==> config.mk <==
export PLATFORM = ihp-sg13g2
export DESIGN_NAME = cajero_control_transaccion
export DESIGN_NICKNAME = d
export VERILOG_FILES = /design/src/rtl/cajero_pkg.sv /design/src/rtl/cajero_captura_pin.sv /design/src/rtl/cajero_control_transaccion.sv
export SDC_FILE = /design/constraint.sdc
export NUM_CORES = 1
export LEC_CHECK = 0
export BUFFER_PORTS_ARGS = -buffer_cell sg13g2_buf_2
export CAP_MARGIN = 5
export CORE_MARGIN = 25
export CORE_UTILIZATION = 50
export DETAILED_ROUTE_END_ITERATION = 10
export PLACE_DENSITY = 0.7
export SLEW_MARGIN = 10
export SYNTH_ARGS = -nofsm -noshare
export SYNTH_HDL_FRONTEND = slang
export SYNTH_SLANG_ARGS = --single-unit
==> constraint.sdc <==
create_clock -name clock -period 4.8 [get_ports clock]
set_input_delay 0.72 -clock clock [delete_from_list [all_inputs] [get_ports clock]]
set_output_delay 0.72 -clock clock [all_outputs]
set_load 0.03 [all_outputs]
==> src/rtl/cajero_pkg.sv <==
// Shared constants for the cashier session controller: FSM encoding, BCD digit codes,
// transaction types and datapath widths.
package cajero_pkg;

  localparam int PIN_W = 16;
  localparam int BAL_W = 32;

  localparam logic [5:0] ST_IDLE    = 6'b00_0001;
  localparam logic [5:0] ST_PIN     = 6'b00_0010;
  localparam logic [5:0] ST_CHECK   = 6'b00_0100;
  localparam logic [5:0] ST_MONTO   = 6'b00_1000;
  localparam logic [5:0] ST_EXEC    = 6'b01_0000;
  localparam logic [5:0] ST_BLOQUEO = 6'b10_0000;

  typedef enum logic [5:0] {
    EST_IDLE    = ST_IDLE,
    EST_PIN     = ST_PIN,
    EST_CHECK   = ST_CHECK,
    EST_MONTO   = ST_MONTO,
    EST_EXEC    = ST_EXEC,
    EST_BLOQUEO = ST_BLOQUEO
  } estado_t;

  localparam logic [3:0] DIG_CERO   = 4'd0;
  localparam logic [3:0] DIG_UNO    = 4'd1;
  localparam logic [3:0] DIG_DOS    = 4'd2;
  localparam logic [3:0] DIG_TRES   = 4'd3;
  localparam logic [3:0] DIG_CUATRO = 4'd4;
  localparam logic [3:0] DIG_CINCO  = 4'd5;
  localparam logic [3:0] DIG_SEIS   = 4'd6;
  localparam logic [3:0] DIG_SIETE  = 4'd7;
  localparam logic [3:0] DIG_OCHO   = 4'd8;
  localparam logic [3:0] DIG_NUEVE  = 4'd9;
  localparam logic [3:0] DIG_VACIO  = 4'hF;

  localparam logic TIPO_DEPOSITO = 1'b0;
  localparam logic TIPO_RETIRO   = 1'b1;

  function automatic logic es_bcd(input logic [3:0] d);
    return d <= DIG_NUEVE;
  endfunction

endpackage

==> src/rtl/cajero_captura_pin.sv <==
// PIN capture: filters non-BCD keys, shifts accepted digits in MSB-first and counts them.
// completo is combinational and marks the strobe that delivers the last digit.
module cajero_captura_pin
  import cajero_pkg::*;
#(
  parameter int N_DIGITOS = 4
) (
  input  logic                   clock,
  input  logic                   reset,
  input  logic                   clear,
  input  logic                   digito_stb,
  input  logic [3:0]             digito,
  output logic [4*N_DIGITOS-1:0] pin_rx,
  output logic                   completo
);

  localparam int PW = 4 * N_DIGITOS;
  localparam int CW = $clog2(N_DIGITOS + 1);
  localparam logic [CW-1:0] ULTIMO = CW'(N_DIGITOS - 1);

  logic [PW-1:0] pin_rx_q, pin_rx_d;
  logic [CW-1:0] cnt_q, cnt_d;
  logic          acepta;

  always_comb begin
    acepta   = digito_stb && es_bcd(digito);
    completo = acepta && (cnt_q == ULTIMO);
    pin_rx_d = pin_rx_q;
    cnt_d    = cnt_q;
    if (clear) begin
      pin_rx_d = '0;
      cnt_d    = '0;
    end else if (acepta) begin
      pin_rx_d = {pin_rx_q[PW-5:0], digito};
      cnt_d    = cnt_q + 1'b1;
    end
  end

  always_ff @(posedge clock) begin
    if (!reset) begin
      pin_rx_q <= '0;
      cnt_q    <= '0;
    end else begin
      pin_rx_q <= pin_rx_d;
      cnt_q    <= cnt_d;
    end
  end

  assign pin_rx = pin_rx_q;

endmodule

==> src/rtl/cajero_control_transaccion.sv <==
// Card session controller: PIN entry/check with attempt lockout, then one deposit or
// withdrawal; results appear one cycle after monto_stb, all outputs registered.
module cajero_control_transaccion
  import cajero_pkg::*;
#(
  parameter int MAX_INTENTOS = 3,
  parameter int N_DIGITOS    = 4
) (
  input  logic                   clock,
  input  logic                   reset,
  input  logic                   tarjeta_recibida,
  input  logic                   tipo_trans,
  input  logic                   digito_stb,
  input  logic [3:0]             digito,
  input  logic [4*N_DIGITOS-1:0] pin,
  input  logic [BAL_W-1:0]       balance_inicial,
  input  logic                   monto_stb,
  input  logic [BAL_W-1:0]       monto,
  output logic [BAL_W-1:0]       balance_actualizado,
  output logic                   balance_stb,
  output logic                   entregar_dinero,
  output logic                   pin_incorrecto,
  output logic                   advertencia,
  output logic                   bloqueo,
  output logic                   fondos_insuficientes
);

  localparam int PW = 4 * N_DIGITOS;
  localparam int IW = $clog2(MAX_INTENTOS + 1);
  localparam logic [IW-1:0] INT_AVISO = IW'(MAX_INTENTOS - 1);
  localparam logic [IW-1:0] INT_BLOQ  = IW'(MAX_INTENTOS);

  estado_t          state_q, state_d;
  logic [IW-1:0]    intentos_q, intentos_d, intentos_inc;
  logic [BAL_W-1:0] balance_q, balance_d;
  logic [BAL_W-1:0] monto_q, monto_d;
  logic             tipo_q, tipo_d;
  logic [BAL_W-1:0] bal_out_q, bal_out_d;
  logic             bal_stb_q, bal_stb_d;
  logic             entregar_q, entregar_d;
  logic             pin_inc_q, pin_inc_d;
  logic             adv_q, adv_d;
  logic             bloq_q, bloq_d;
  logic             fondos_q, fondos_d;

  logic             dig_en, pin_clr, pin_completo;
  logic [PW-1:0]    pin_rx;
  logic [BAL_W:0]   suma;
  logic [BAL_W-1:0] resultado;

  // Abort (card removed) takes precedence over a digit arriving on the same edge.
  assign dig_en  = digito_stb && tarjeta_recibida && (state_q == EST_PIN);
  assign pin_clr = (state_q == EST_IDLE) || (state_q == EST_CHECK);

  cajero_captura_pin #(
    .N_DIGITOS (N_DIGITOS)
  ) u_captura (
    .clock      (clock),
    .reset      (reset),
    .clear      (pin_clr),
    .digito_stb (dig_en),
    .digito     (digito),
    .pin_rx     (pin_rx),
    .completo   (pin_completo)
  );

  assign suma = {1'b0, balance_q} + {1'b0, monto_q};

  always_comb begin
    state_d      = state_q;
    intentos_d   = intentos_q;
    intentos_inc = intentos_q + 1'b1;
    balance_d    = balance_q;
    monto_d      = monto_q;
    tipo_d       = tipo_q;
    bal_out_d    = bal_out_q;
    bal_stb_d    = 1'b0;
    entregar_d   = 1'b0;
    pin_inc_d    = 1'b0;
    fondos_d     = 1'b0;
    adv_d        = adv_q;
    bloq_d       = bloq_q;
    resultado    = balance_q;

    unique case (state_q)
      EST_IDLE: begin
        if (tarjeta_recibida) begin
          state_d   = EST_PIN;
          balance_d = balance_inicial;
        end
      end
      EST_PIN: begin
        if (!tarjeta_recibida)  state_d = EST_IDLE;
        else if (pin_completo)  state_d = EST_CHECK;
      end
      EST_CHECK: begin
        if (!tarjeta_recibida) begin
          state_d = EST_IDLE;
        end else if (pin_rx == pin) begin
          intentos_d = '0;
          adv_d      = 1'b0;
          state_d    = EST_MONTO;
        end else begin
          intentos_d = intentos_inc;
          pin_inc_d  = 1'b1;
          if (intentos_inc == INT_BLOQ) begin
            bloq_d  = 1'b1;
            state_d = EST_BLOQUEO;
          end else begin
            if (intentos_inc == INT_AVISO) adv_d = 1'b1;
            state_d = EST_PIN;
          end
        end
      end
      EST_MONTO: begin
        if (!tarjeta_recibida) begin
          state_d = EST_IDLE;
        end else if (monto_stb) begin
          monto_d = monto;
          tipo_d  = tipo_trans;
          state_d = EST_EXEC;
        end
      end
      EST_EXEC: begin
        if (tipo_q == TIPO_RETIRO) begin
          if (monto_q <= balance_q) begin
            resultado  = balance_q - monto_q;
            entregar_d = 1'b1;
          end else begin
            fondos_d   = 1'b1;
          end
        end else begin
          // Deposits saturate rather than wrap on carry-out.
          resultado = suma[BAL_W] ? '1 : suma[BAL_W-1:0];
        end
        balance_d = resultado;
        bal_out_d = resultado;
        bal_stb_d = 1'b1;
        state_d   = EST_IDLE;
      end
      EST_BLOQUEO: state_d = EST_BLOQUEO;
      default:     state_d = EST_IDLE;
    endcase
  end

  always_ff @(posedge clock) begin
    if (!reset) begin
      state_q    <= EST_IDLE;
      intentos_q <= '0;
      balance_q  <= '0;
      monto_q    <= '0;
      tipo_q     <= TIPO_DEPOSITO;
      bal_out_q  <= '0;
      bal_stb_q  <= 1'b0;
      entregar_q <= 1'b0;
      pin_inc_q  <= 1'b0;
      adv_q      <= 1'b0;
      bloq_q     <= 1'b0;
      fondos_q   <= 1'b0;
    end else begin
      state_q    <= state_d;
      intentos_q <= intentos_d;
      balance_q  <= balance_d;
      monto_q    <= monto_d;
      tipo_q     <= tipo_d;
      bal_out_q  <= bal_out_d;
      bal_stb_q  <= bal_stb_d;
      entregar_q <= entregar_d;
      pin_inc_q  <= pin_inc_d;
      adv_q      <= adv_d;
      bloq_q     <= bloq_d;
      fondos_q   <= fondos_d;
    end
  end

  assign balance_actualizado  = bal_out_q;
  assign balance_stb          = bal_stb_q;
  assign entregar_dinero      = entregar_q;
  assign pin_incorrecto       = pin_inc_q;
  assign advertencia          = adv_q;
  assign bloqueo              = bloq_q;
  assign fondos_insuficientes = fondos_q;

endmodule

# After elaboration in Yosys (flattened, before gate mapping)
# Cells that the tools add are included.
[op_classes]
n_reduce_logical = 16
add_sub_neg = 4
bitwise = 2
magnitude_cmp = 2
n_mux = 22
eq_ne = 14
[op_table]
columns = ["op", "n"]
rows = [
  ["$mux W32", 4],
  ["$pmux W32 S2", 1],
  ["$mux W6", 8],
  ["$add A32 B32 Y33", 1],
  ["$le A32 B32 Y1", 1],
  ["$sub A32 B32 Y32", 1],
  ["$pmux W6 S5", 1],
  ["$eq A16 B16 Y1", 1],
  ["$reduce_and A3 Y1", 4],
  ["$reduce_and A4 Y1", 2],
  ["$mux W1", 7],
  ["$eq A6 B1 Y1 const B", 1],
  ["$eq A6 B2 Y1 const B", 1],
  ["$eq A6 B3 Y1 const B", 1],
  ["$eq A6 B4 Y1 const B", 1],
  ["$eq A6 B5 Y1 const B", 1],
  ["$eq A6 B6 Y1 const B", 1],
  ["$ne A3 B3 Y1 const B", 2],
  ["$eq A2 B2 Y1 const B", 2],
  ["$le A4 B4 Y1 const B", 1],
  ["$logic_and A1 B1 Y1", 4],
  ["$ne A2 B2 Y1 const B", 2],
  ["$reduce_and A2 Y1", 2],
  ["$reduce_bool A2 Y1", 2],
  ["other kinds (7)", 8],
]
[totals]
ff_bits = 130
input_bits = 90
word_cells = 74

# Longest topological paths before layout
# Gate-level depths: netlist of the first run.
[logic_depth]
ltp_word = 7
ltp_mapped = 16

# By module
# From an unflattened synthesis of the first run, not the netlist that was laid out.
[unflattened]
cells_unflattened = 1493
hier_area_um2 = 20186.2
[by_module_without_submodules]
columns = ["module", "seq_area_each_um2", "instances", "cells_each", "area_each_um2"]
rows = [
  ["cajero_control_transaccion", 5437.8, 1, 1394, 18446.2],
  ["cajero_captura_pin", 930.8, 1, 99, 1740.0],
]

# Worst setup path after synthesis of the first run
# Ideal clock, no wire load.
[synth_timing]
kind = "reg2reg"
from = "register monto_q[12]"
to = "register bal_out_q[16], in the netlist balance_actualizado[16]"
slack_ps = 2623
synth_period_minus_slack_ps = 2177
required_ps = 4683
arrival_time_ps = 2060
path_stages_with_launch = 17
path_cell_list = "dfrbpq_1 > buf_8 > xnor2_1 > and3_1 > buf_8 > and4_1 > and3_1 > buf_2 > nand3_1 > a221oi_1 > or2_1 > buf_4 > buf_8 > nand3b_1 > xnor2_1 > a221oi_1 > a21o_1"
[synth_between]
elab_chain_cells = 3
word_cells_on_any_way = 6
[synth_lines]
columns = ["element", "line", "source"]
rows = [
  ["from (decl)", "cajero_control_transaccion.sv:36", "logic [BAL_W-1:0] monto_q, monto_d;"],
  ["from (signal assigned)", "cajero_control_transaccion.sv:164", "monto_q <= monto_d;"],
  ["$add A32 B32 Y33 (tied with other cells)", "cajero_control_transaccion.sv:67", "assign suma = {1'b0, balance_q} + {1'b0, monto_q};"],
  ["$mux W32, on equally long branches", "cajero_control_transaccion.sv:134, cajero_control_transaccion.sv:126", ""],
  ["$mux W32 *", "cajero_control_transaccion.sv:125", "if (tipo_q == TIPO_RETIRO) begin"],
  ["to (signal assigned)", "cajero_control_transaccion.sv:166", "bal_out_q <= bal_out_d;"],
  ["to (decl)", "cajero_control_transaccion.sv:38", "logic [BAL_W-1:0] bal_out_q, bal_out_d;"],
]
# Mark *: on every way between the ends. The rest lies on a longest branch, timed or not.
# A chain may end at the register's enable or synchronous reset.

# Worst setup path after layout of the first run
[layout_timing]
from = "register balance_q[11]"
to = "register balance_q[9]"
[layout_between]
elab_chain_cells = 4
word_cells_on_any_way = 6
[layout_lines]
columns = ["element", "line", "source"]
rows = [
  ["from (decl)", "cajero_control_transaccion.sv:35", "logic [BAL_W-1:0] balance_q, balance_d;"],
  ["from (signal assigned)", "cajero_control_transaccion.sv:163", "balance_q <= balance_d;"],
  ["$add A32 B32 Y33 or $le A32 B32 Y1 (tied branches)", "cajero_control_transaccion.sv:67, cajero_control_transaccion.sv:126", ""],
  ["$mux W32, on equally long branches", "cajero_control_transaccion.sv:134, cajero_control_transaccion.sv:126", ""],
  ["$mux W32 *", "cajero_control_transaccion.sv:125", ""],
  ["$pmux W32 S2 *", "cajero_control_transaccion.sv:85", "unique case (state_q)"],
]
# Marked as above.

==> summary.md, run 1 <==
| Metric | Value |
|---|---|
| Placed insts | 1593 |
| Simple-gate portion of the synthesized area | 0.260 |
| CP Class | register to register |
| Number of cell rows | 50 |
| Post-Route Skew | 0.0198 ns |
| R2r endpoint | balance_q[9] |
| Synth Flop Type | dfrbpq_1 |
| Vias | 9888 |
| Final setup violation count | 0 |
| Total global-route track usage | 0.0932 |
| Synthesized area | 0.0188 mm2 |
| Initial antenna violation count | 0 |
| H-tree depth | 5 |
| Io pins | 128 |
| Worst-margin pin slew | 0.426 ns |
| Metal4 wire len | 1450 um |
| Starting Density | 0.515 |
| Hold_buf cts | 0 |
| Critical Path End Type | register |
| Clk buf depth | 3 |
| Largest net degree at the start of global routing | 17 |
| Setup crit start | balance_q[11] |
| Die W | 244 um |
| Routed WL | 42000 um |
| Largest family of logic cells by synthesized area | simple AND/OR/NAND/NOR gates |
| Vias per cell | 6.01 |
| Worst vdd ir | 7.30 mV |
| Cell taking the most area after synthesis | dfrbpq_1 |
| CTS tree | done |
| Failing checks | max-fanout violations |
| Post-synthesis sequential element count | 130 |
| Post-CTS Setup Inserts | 0 |
| Layout cell share with drive strength beyond 1 | 0.111 |
| Mean Syn Cell Area | 13.8 um2 |
| Share of the synthesized area in the top cell type | 0.339 |
| Clock-pin slew on the worst setup and hold paths | 0.03 ns |
| Commonest cells in the netlist | nand2_1, dfrbpq_1, nor2_1, o21ai_1, a21oi_1 |
| Slew Limit Fails | 0 |
| Taps Inserted | 0 |
| Post-synthesis sequential area ratio | 0.339 |
| Compound-Gate Fraction of Synth Area | 0.191 |
| CP Max Fanout | 8 |
| Slowest stage delay, CP | 0.26 ns |
| Clk Latency, worst-skew pair | 0.38 ns |
| R2R depth | 13 |
| Crit-path cells | buf_1, xor2_1, nand4_1, nor4_2, a21oi_2, or4_1, a221oi_1, nand3b_1, nand2_2, buf_1, buf_1, a221oi_1, a21o_1 |
| Worst EP required | 5.06 ns |
| Max_slew headroom | 0.830 |
| Sum of negative setup slack | 0 ns |
| Vias in the first global route | 9997 |
| Hold Path Cell Cnt | 2 |
| Global placement routability congestion | 0.528 |
| Layout Cells excl Fill | 1644 |
| CP delay by family, top | simple AND/OR/NAND/NOR gates |
| Mux cell area share after synthesis | 0.0387 |
| Ant. Diodes | 0 |
| First-pass GRT wire length | 64700 um |
| Root buf cell | buf_8 |
| Die area | 0.0594 mm2 |
| Die Y | 244 um |
| Ys Warns | 1 |
| F_max | 344 MHz |
| First-pass iteration count of the detailed router | 5 |
| Resized cells post-CTS | 0 |
| Pleak | 1020 nW |
| Metal2 Wirelength | 21500 um |
| Fin nets | 1734 |
| Hold Vio Cnt, Final | 0 |
| XOR/XNOR Fraction of Synth Area | 0.0812 |
| Initial DRC Count | 588 |
| Worst path buffer plus inverter count | 3 |
| Library cells used by synthesis | 34 |
| Metal3 WL | 18900 um |
| Worst R2R Start | balance_q[11] |
| Final worst path period need | 2.91 ns |
| Crit path top cell by count | buf_1 |
| RSZ-0062 raised after global routing | false |
| Setup crit start kind | register |
| Crit path arrival time | 3.17 ns |
| Status | finished, violations left |
| WL per Instance | 25.5 um |
| Max Cap Viol | 0 |
| Hold Crit Class | register to register |
| Filler Cell Count | 2053 |
| GR Overflow Total | 0 |
| Post-DP HPWL | 33600 um |
| Residual DRC | 0 |
| Critical Path Stages | 13 |
| Power density over the cells | 156 mW/mm2 |
| Top post-synthesis cells by area | dfrbpq_1, xnor2_1, nand2_1 |
| Setup slack, reg-to-reg | 1.89 ns |
| Max-fanout violation count | 1 |
| Synth-to-Final Area Change | 16.2% |
| CTS Buf Count | 49 |
| Fin crit share | 0.606 |
| Top-count cell post-synth | nand2_1 |
| Core area | 0.0365 mm2 |
| Clock sinks | 130 |
| Critical path's slowest cell | or4_1 |
| Worst setup path end | balance_q[9] |
| Synthesized instance count | 1363 |
| Port Buf Inserts | 127 |
| Final ANT Viol Nets | 0 |
-- worst min-delay path by stage --
stage                                         end  slack (ns)                     from
final                     balance_actualizado[10]        0.29  balance_actualizado[10]
after global routing      balance_actualizado[10]        0.31  balance_actualizado[10]
after floorplan                     intentos_q[1]        0.28            intentos_q[1]
after CTS                 balance_actualizado[23]        0.29  balance_actualizado[23]
after detailed placement  balance_actualizado[26]        0.28  balance_actualizado[26]
after global placement    balance_actualizado[23]        0.28  balance_actualizado[23]
-- worst register-to-register path, delay by kind of cell, from the launching register on --
kind,cells,stage delay [ns]
AND/OR/NAND/NOR,5,1.02
AO/OA/AOI/OAI,4,0.71
buffers and inverters,3,0.62
flip-flops,1,0.24
XOR/XNOR,1,0.20
-- stage by stage --
stage	hold slack, ns	worst slack (ns)	utilization	power, mW	area (um2)
after CTS	0.294	1.92	0.598	3.41	21800
after global routing	0.311	1.63	0.598	3.52	21800
after floorplan	0.282	2.62	-	1.91	19700
after global placement	0.277	2.06	0.557	1.99	20300
final	0.291	1.89	0.598	3.40	21800
after detailed placement	0.279	1.94	0.557	2.00	20300
-- state kept, by name, summed over array words and instances (netlist names) --
signal	flops
state_q	6
fondos_insuficientes	1
balance_q	32
intentos_q	2
pin_incorrecto	1
balance_actualizado	32
bloqueo	1
advertencia	1
monto_q	32
tipo_q	1
entregar_dinero	1
u_captura.pin_rx	16
balance_stb	1
u_captura.cnt_q	3
-- logic make-up (layout without fill, tap and decap cells) --
family / after synthesis / count (layout)
other cells: 1 / 130
flops: 130 / 130
xor+xnor: 105 / 105
compound gates: 331 / 331
mux: 40 / 40
buf+inv: 200 / 352
simple gates: 556 / 556
-- cells in the final DEF, fill, tap and decap left out, types with 11 or more instances in the layout --
cell type  instances
a21o_1            70
a21oi_1           83
a221oi_1          52
a22oi_1           18
and2_1            52
buf_1             99
buf_16            16
buf_2            127
buf_8             33
dfrbpq_1         130
inv_1             77
mux2_1            40
nand2_1          153
nand2b_1          32
nand3_1           50
nand3b_1          11
nand4_1           21
nor2_1           108
nor2b_1           31
nor3_1            24
nor4_1            17
o21ai_1          107
or2_1             15
or3_1             13
tiehi            130
xnor2_1           79
xor2_1            26
-- layer usage --
metal / GRT usage / vias to the layer above / part of all wire
Metal5: 0 / - / 0.0017
Metal4: 0.00199 / 5 / 0.034
Metal3: 0.154 / 251 / 0.45
Metal2: 0.223 / 4437 / 0.51
Metal1: - / 5195 / -
-- cell type report --
cell class	count	area, um2	share of cell area
Multi-Input combinational cell	1032	10700	0.491
Sequential cell	130	6370	0.292
Timing Repair Buffer	226	1870	0.0857
Clock buffer	49	1500	0.0689
Tie cell	130	943	0.0432
Inverter	75	408	0.0187
Clock inverter	2	10.9	0.000499
-- where the power goes --
group,total (mW),internal [mW],switching (mW)
clock network,1.40,0.988,0.413
registers,1.53,1.51,0.0247
logic,0.465,0.186,0.279
(Power assumes the default switching activity.)
==> run 2, diff against run 1 <==
- clock period: 4.8 -> 3 ns (I/O delays scaled with it)
==> run 2 against run 1 <==
Effect of this change: the run still ends with max-fanout violations unresolved; combinational power up 60%; total power increased by 60%; clock power up 60%; sequential power is 60% higher; cell area is 0.38% higher; via count is 0.67% higher; clock skew fell by 0.011 ns; cell count increased by 0.61%; maximum frequency rose by 9.2%.
==> summary.md, run 2 (synthesis results as in run 1) <==
| Metric | Value |
|---|---|
| WL per Instance | 25.4 um (was 25.5 um) |
| CP Class | register to register (unchanged) |
| Failing checks | max-fanout violations (unchanged) |
| Post-DP HPWL | 33900 um (was 33600 um) |
| Final ANT Viol Nets | 0 (unchanged) |
| Critical Path End Type | register (unchanged) |
| Status | finished, violations left (unchanged) |
| Core area | 0.0365 mm2 (unchanged) |
| Metal3 WL | 19000 um (was 18900 um) |
| Pleak | 1010 nW (was 1020 nW) |
| Vias | 9954 (was 9888) |
| Multi-input combinational cell area | 0.0107 mm2 (unchanged) |
| Die area | 0.0594 mm2 (unchanged) |
| Final worst path period need | 2.66 ns (was 2.91 ns) |
| Residual DRC | 0 (unchanged) |
| Metal2 Wirelength | 21700 um (was 21500 um) |
| Hold Vio Cnt, Final | 0 (unchanged) |
| FF+latch area | 0.00637 mm2 (unchanged) |
| First-pass iteration count of the detailed router | 4 (was 5) |
| Clk buf depth | 3 (unchanged) |
| Routed WL | 42100 um (was 42000 um) |
| DP Worst Slack | 0.393 ns (was 1.94 ns) |
| Die W | 244 um (unchanged) |
| Ant. Diodes | 0 (unchanged) |
| Worst-margin pin slew | 0.483 ns (was 0.426 ns) |
| GR Overflow Total | 0 (unchanged) |
| Max Cap Viol | 0 (unchanged) |
| Worst EP required | 3.25 ns (was 5.06 ns) |
| CP Max Fanout | 8 (unchanged) |
| Taps Inserted | 0 (unchanged) |
| Fin crit share | 0.887 (was 0.606) |
| H-tree depth | 5 (unchanged) |
| Setup crit start kind | register (unchanged) |
| Global placement routability congestion | 0.526 (was 0.528) |
| Final setup violation count | 0 (unchanged) |
| CTS Buf Count | 49 (unchanged) |
| CTS tree | done (unchanged) |
| Number of cell rows | 50 (unchanged) |
| Io pins | 128 (unchanged) |
| Initial antenna violation count | 0 (unchanged) |
| Clock sinks | 130 (unchanged) |
| Vias per cell | 6.02 (was 6.01) |
| Synth-to-Final Area Change | 16.7% (was 16.2%) |
| Initial DRC Count | 596 (was 588) |
| RSZ-0062 raised after global routing | false (unchanged) |
| Crit path arrival time | 2.91 ns (was 3.17 ns) |
| Root buf cell | buf_8 (unchanged) |
| Vias in the first global route | 10100 (was 9997) |
| First-pass GRT wire length | 65600 um (was 64700 um) |
| Power density over the cells | 248 mW/mm2 (was 156 mW/mm2) |
| Largest net degree at the start of global routing | 17 (unchanged) |
| Hold_buf cts | 0 (unchanged) |
| F_max | 376 MHz (was 344 MHz) |
| Post-route setup slack | 0.338 ns (was 1.89 ns) |
| Max-fanout violation count | 1 (unchanged) |
| Slew Limit Fails | 0 (unchanged) |
| Filler Cell Count | 2072 (was 2053) |
| Finished Core Util | 0.601 (was 0.598) |
| Starting Density | 0.515 (unchanged) |
| Hold Crit Class | input port to register (was register to register) |
| Layout cell share with drive strength beyond 1 | 0.114 (was 0.111) |
| Most frequent cells in the layout | nand2_1, buf_2, dfrbpq_1, tiehi, nor2_1 (was nand2_1, dfrbpq_1, tiehi) |
| Overall power | 5.43 mW (was 3.40 mW) |
| Sum of negative setup slack | 0 ns (unchanged) |
| Post-Route Skew | 0.00930 ns (was 0.0198 ns) |
| Post-CTS Setup Inserts | 0 (unchanged) |
| Port Buf Inserts | 127 (unchanged) |
| Worst vdd ir | 5.75 mV (was 7.30 mV) |
| Resized cells post-CTS | 0 (unchanged) |
| Setup slack, reg-to-reg | 0.34 ns (was 1.89 ns) |
| Die Y | 244 um (unchanged) |
| Metal4 wire len | 1360 um (was 1450 um) |
| Clock-pin slew on the worst setup and hold paths | 0.03 ns (about the same) |
| Clk Latency, worst-skew pair | 0.37 ns (was 0.38 ns) |
| Fin nets | 1744 (was 1734) |
| Max_slew headroom | 0.807 (was 0.830) |
| Total global-route track usage | 0.0936 (was 0.0932) |
| Commonest non-fill, non-tap cell in the layout | nand2_1 (unchanged) |
run 2: cell types whose count changed in the layout (fill, tap and decap cells not counted):
cell | before | now
buf_1 | 99 | 103
buf_2 | 127 | 133
run 2: routing by layer:
layer   vias up  global-route usage  share of wire
Metal5        -                   0       0.000024
Metal4        2             0.00133          0.032
Metal3      247               0.153           0.45
Metal2     4495               0.228           0.52
Metal1     5210                   -              -
run 2: worst max-delay path, stage by stage (launching register included):
cell and delay [ns]:
dfrbpq_1 0.27, xnor2_1 0.21, and3_1 0.25, and4_1 0.19
and3_1 0.19, nand3_1 0.17, a221oi_1 0.25, or2_1 0.24
buf_1 0.21, o21ai_1 0.11, nor4_1 0.24, o21ai_1 0.15
nand2_1 0.06
run 2: through the flow:
step	instance area (um2)	cells	hold slack [ns]
finish	21900	1654	0.259
global route	21900	1654	0.224
CTS	21900	1654	0.225
detailed placement	20400	1603	0.277
global placement	20400	1603	0.273
floorplan	19700	1492	0.282
run 2: path summary, 6_finish.rpt:
| path | from | to | cells after the start |
|---|---|---|---|
| hold reg to reg | balance_actualizado[10] | balance_actualizado[10] | 2 |
| setup / recovery | monto_q[12] | balance_q[23] | 12 |
| setup reg to reg | monto_q[12] | balance_q[23] | 12 |
| hold / removal | digito[0] | u_captura.pin_rx[0] | 3 |
run 2: cell type report:
class,count,area share
Multi-Input combinational cell,1032,0.489
Timing Repair Buffer,236,0.0892
Clock inverter,2,0.000497
Sequential cell,130,0.291
Tie cell,130,0.0431
Inverter,75,0.0186
Clock buffer,49,0.0687
run 2: where the power goes:
group	internal (mW)	switching, mW
clock network	1.58	0.656
logic	0.302	0.441
registers	2.41	0.0420
total	4.29	1.14
==> run 3, diff against run 2 <==
- CORE_MARGIN: 25 -> 17
- SYNTH_HIERARCHICAL: not set -> 1
==> run 3 against run 2 <==
Effect of this change: the flow still finishes with violations (max-fanout violations); register-to-register slack got worse by 0.05 ns; synthesized cell count is 9.5% higher; largest power group unchanged; routed wire length is 9.1% higher; highest routed layer unchanged; flip-flop and latch count is the same; sequential share of layout area down 1.4 points.
==> summary.md, run 3 <==
| Metric | Value |
|---|---|
| Status | finished, violations left (unchanged) |
| Failing checks | max-fanout violations (unchanged) |
| Layout Cells excl Fill | 1782 (was 1654) |
| Initial DRC Count | 653 (was 596) |
| Clock-pin slew on the worst setup and hold paths | 0.03 ns (about the same) |
| Largest family of logic cells by synthesized area | simple AND/OR/NAND/NOR gates (unchanged) |
| Commonest cells in the netlist | o21ai_1, dfrbpq_1, nor2_1, nand2_1, a21oi_1 (was nand2_1, dfrbpq_1, nor2_1, o21ai_1, a21oi_1) |
| CTS Buf Count | 49 (unchanged) |
| Cell Area, Placed | 0.0215 mm2 (was 0.0204 mm2) |
| Pleak | 1140 nW (was 1010 nW) |
| First-pass GRT wire length | 71900 um (was 65600 um) |
| Fin nets | 1872 (was 1744) |
| Die Y | 235 um (was 244 um) |
| Commonest non-fill, non-tap cell in the layout | o21ai_1 (was nand2_1) |
| Crit path arrival time | 2.95 ns (was 2.91 ns) |
| Residual DRC | 0 (unchanged) |
| CP Class | register to register (unchanged) |
| First-pass iteration count of the detailed router | 6 (was 4) |
| XOR/XNOR Fraction of Synth Area | 0.0662 (was 0.0812) |
| Post-Route Skew | 0.0204 ns (was 0.00930 ns) |
| Core area | 0.0394 mm2 (was 0.0365 mm2) |
| Overall power | 5.82 mW (was 5.43 mW) |
| Post-DP HPWL | 36800 um (was 33900 um) |
| Clk buf depth | 3 (unchanged) |
| Resized cells post-CTS | 0 (unchanged) |
| Synthesized area | 0.0202 mm2 (was 0.0188 mm2) |
| Post-CTS Setup Inserts | 0 (unchanged) |
| Final ANT Viol Nets | 0 (unchanged) |
| RSZ-0062 raised after global routing | false (unchanged) |
| Ys Warns | 4 (was 1) |
| Synth Flop Type | dfrbpq_1 (unchanged) |
| Largest net degree at the start of global routing | 17 (unchanged) |
| Routed WL | 45900 um (was 42100 um) |
| Power density over the cells | 253 mW/mm2 (was 248 mW/mm2) |
| Total global-route track usage | 0.110 (was 0.0936) |
| Max_slew headroom | 0.742 (was 0.807) |
| Post-Layout Inst Area | 0.0230 mm2 (was 0.0219 mm2) |
| Io pins | 128 (unchanged) |
| Critical path's slowest cell | dfrbpq_1 (unchanged) |
| Worst EP required | 3.24 ns (was 3.25 ns) |
| Simple-gate portion of the synthesized area | 0.285 (was 0.260) |
| Die area | 0.0552 mm2 (was 0.0594 mm2) |
| Hold Crit Class | input port to register (unchanged) |
| Post-synthesis sequential element count | 130 (unchanged) |
| Slew Limit Fails | 0 (unchanged) |
| Most frequent cells in the layout | o21ai_1, buf_2, dfrbpq_1, tiehi, nor2_1 (was nand2_1, buf_2, dfrbpq_1, tiehi, nor2_1) |
| Sum of negative setup slack | 0 ns (unchanged) |
| Max Cap Viol | 0 (unchanged) |
| Hold_buf cts | 0 (unchanged) |
| Final setup violation count | 0 (unchanged) |
| Crit path top cell by count | buf_1 |
| Top-count cell post-synth | o21ai_1 (was nand2_1) |
| Vias in the first global route | 10700 (was 10100) |
| Slowest stage delay, CP | 0.26 ns (was 0.27 ns) |
| Clk Latency, worst-skew pair | 0.38 ns (was 0.37 ns) |
| Mean Syn Cell Area | 13.5 um2 (was 13.8 um2) |
| Fin crit share | 0.905 (was 0.887) |
| Worst vdd ir | 10.5 mV (was 5.75 mV) |
| CP Max Fanout | 8 (unchanged) |
| Synth-to-Final Area Change | 13.8% (was 16.7%) |
| Critical Path End Type | register (unchanged) |
| Post-synthesis sequential area ratio | 0.315 (was 0.339) |
| Vias per cell | 6.09 (was 6.02) |
| Share of the synthesized area in the top cell type | 0.315 (was 0.339) |
| Setup crit start kind | register (unchanged) |
| F_max | 368 MHz (was 376 MHz) |
| WL per Instance | 25.8 um (was 25.4 um) |
| Hold slack | 0.264 ns (was 0.259 ns) |
| H-tree depth | 5 (unchanged) |
| Taps Inserted | 0 (unchanged) |
| Final worst path period need | 2.71 ns (was 2.66 ns) |
| Worst-margin pin slew | 0.648 ns (was 0.483 ns) |
| Max-fanout violation count | 1 (unchanged) |
| Cell taking the most area after synthesis | dfrbpq_1 (unchanged) |
| Root buf cell | buf_8 (unchanged) |
| Global placement routability congestion | 0.507 (was 0.526) |
| GR Overflow Total | 0 (unchanged) |
| Starting Density | 0.512 (was 0.515) |
| CTS tree | done (unchanged) |
| Die W | 235 um (was 244 um) |
| Ant. Diodes | 0 (unchanged) |
| Compound-Gate Fraction of Synth Area | 0.183 (was 0.191) |
| Port Buf Inserts | 127 (unchanged) |
| Layout cell share with drive strength beyond 1 | 0.111 (was 0.114) |
| Vias | 10800 (was 9954) |
| Synthesized instance count | 1493 (was 1363) |
| Number of cell rows | 52 (was 50) |
| Placed insts | 1731 (was 1603) |
| Top post-synthesis cells by area | dfrbpq_1, o21ai_1, mux2_1 (was dfrbpq_1, xnor2_1, nand2_1) |
| Clock sinks | 130 (unchanged) |
| Library cells used by synthesis | 39 (was 34) |
| Initial antenna violation count | 0 (unchanged) |
| Mux cell area share after synthesis | 0.0494 (was 0.0387) |
| Hold Vio Cnt, Final | 0 (unchanged) |
| Crit-path cells | buf_1, xor2_1, nor3_2, nand3_1, a21oi_2, a221oi_1, a21oi_2, a21o_1, a221oi_1, buf_1, buf_1, buf_1, or3_1, a21o_1, nand3_1 (was xnor2_1, and3_1, and4_1, and3_1, nand3_1, a221oi_1, or2_1, buf_1, o21ai_1, nor4_1, o21ai_1, nand2_1) |
run 3: changes by cell type after synthesis, moves of 11 or more:
cell / change
or2_1: +13
nand2_1: -29
o21ai_1: +67
buf_2: -13
buf_8: +15
nor2_1: +21
nor3_1: +19
a221oi_1: -19
a21o_1: -30
mux2_1: +15
and2_1: +30
nand2b_1: +11
nor2b_1: +11
xnor2_1: -13
run 3: final cells by class:
class / count / area (um2)
clock buffer: 49 / 1500
clock inverter: 2 / 10.9
fill: 2217 / 16500
inverter: 68 / 370
multi-input combinational: 1159 / 11800
sequential: 130 / 6370
tie: 130 / 943
timing repair buffer: 244 / 2010
run 3: logic make-up (layout without fill, tap and decap cells):
logic type,count (synthesis),count (layout)
xor+xnor,92,92
buf+inv,202,363
flops,130,130
other cells,2,130
compound gates,365,365
mux,55,55
simple gates,647,647
run 3: worst paths after layout:
check                                        startpoint                       to  slack [ns]  cells past startpoint
worst max-delay path                       balance_q[4]             balance_q[1]        0.29                     15
worst min-delay path                          digito[0]      u_captura/pin_rx[0]        0.26                      3
worst max register to register             balance_q[4]             balance_q[1]        0.29                     15
worst min register to register  balance_actualizado[17]  balance_actualizado[17]        0.28                      2
run 3: per-layer routing:
metal / routed length, um / track usage / vias to the layer above
Metal2: 23800 / 0.269 / 4888
Metal3: 20600 / 0.179 / 303
Metal5: 21 / 0 / -
Metal4: 1470 / 0.000786 / 4
Metal1: - / - / 5651
run 3: where the power goes:
group	switching, mW	internal (mW)	total [mW]
Clock	0.673	1.58	2.25
Sequential	0.0543	2.42	2.48
Combinational	0.674	0.417	1.09
Total	1.40	4.42	5.82
run 3: stage by stage:
stage	util	setup slack [ns]
global placement	0.544	0.478
finish	0.583	0.286
CTS	0.583	0.320
global route	0.583	0.0415
floorplan	-	0.962
detailed placement	0.544	0.339
run 3: critical path, delay by kind of cell (launching register included):
kind,cells,cell delay [ns]
AO/OA/AOI/OAI,6,1.04
XOR/XNOR,1,0.18
buffers and inverters,4,0.74
flip-flops,1,0.26
AND/OR/NAND/NOR,4,0.38
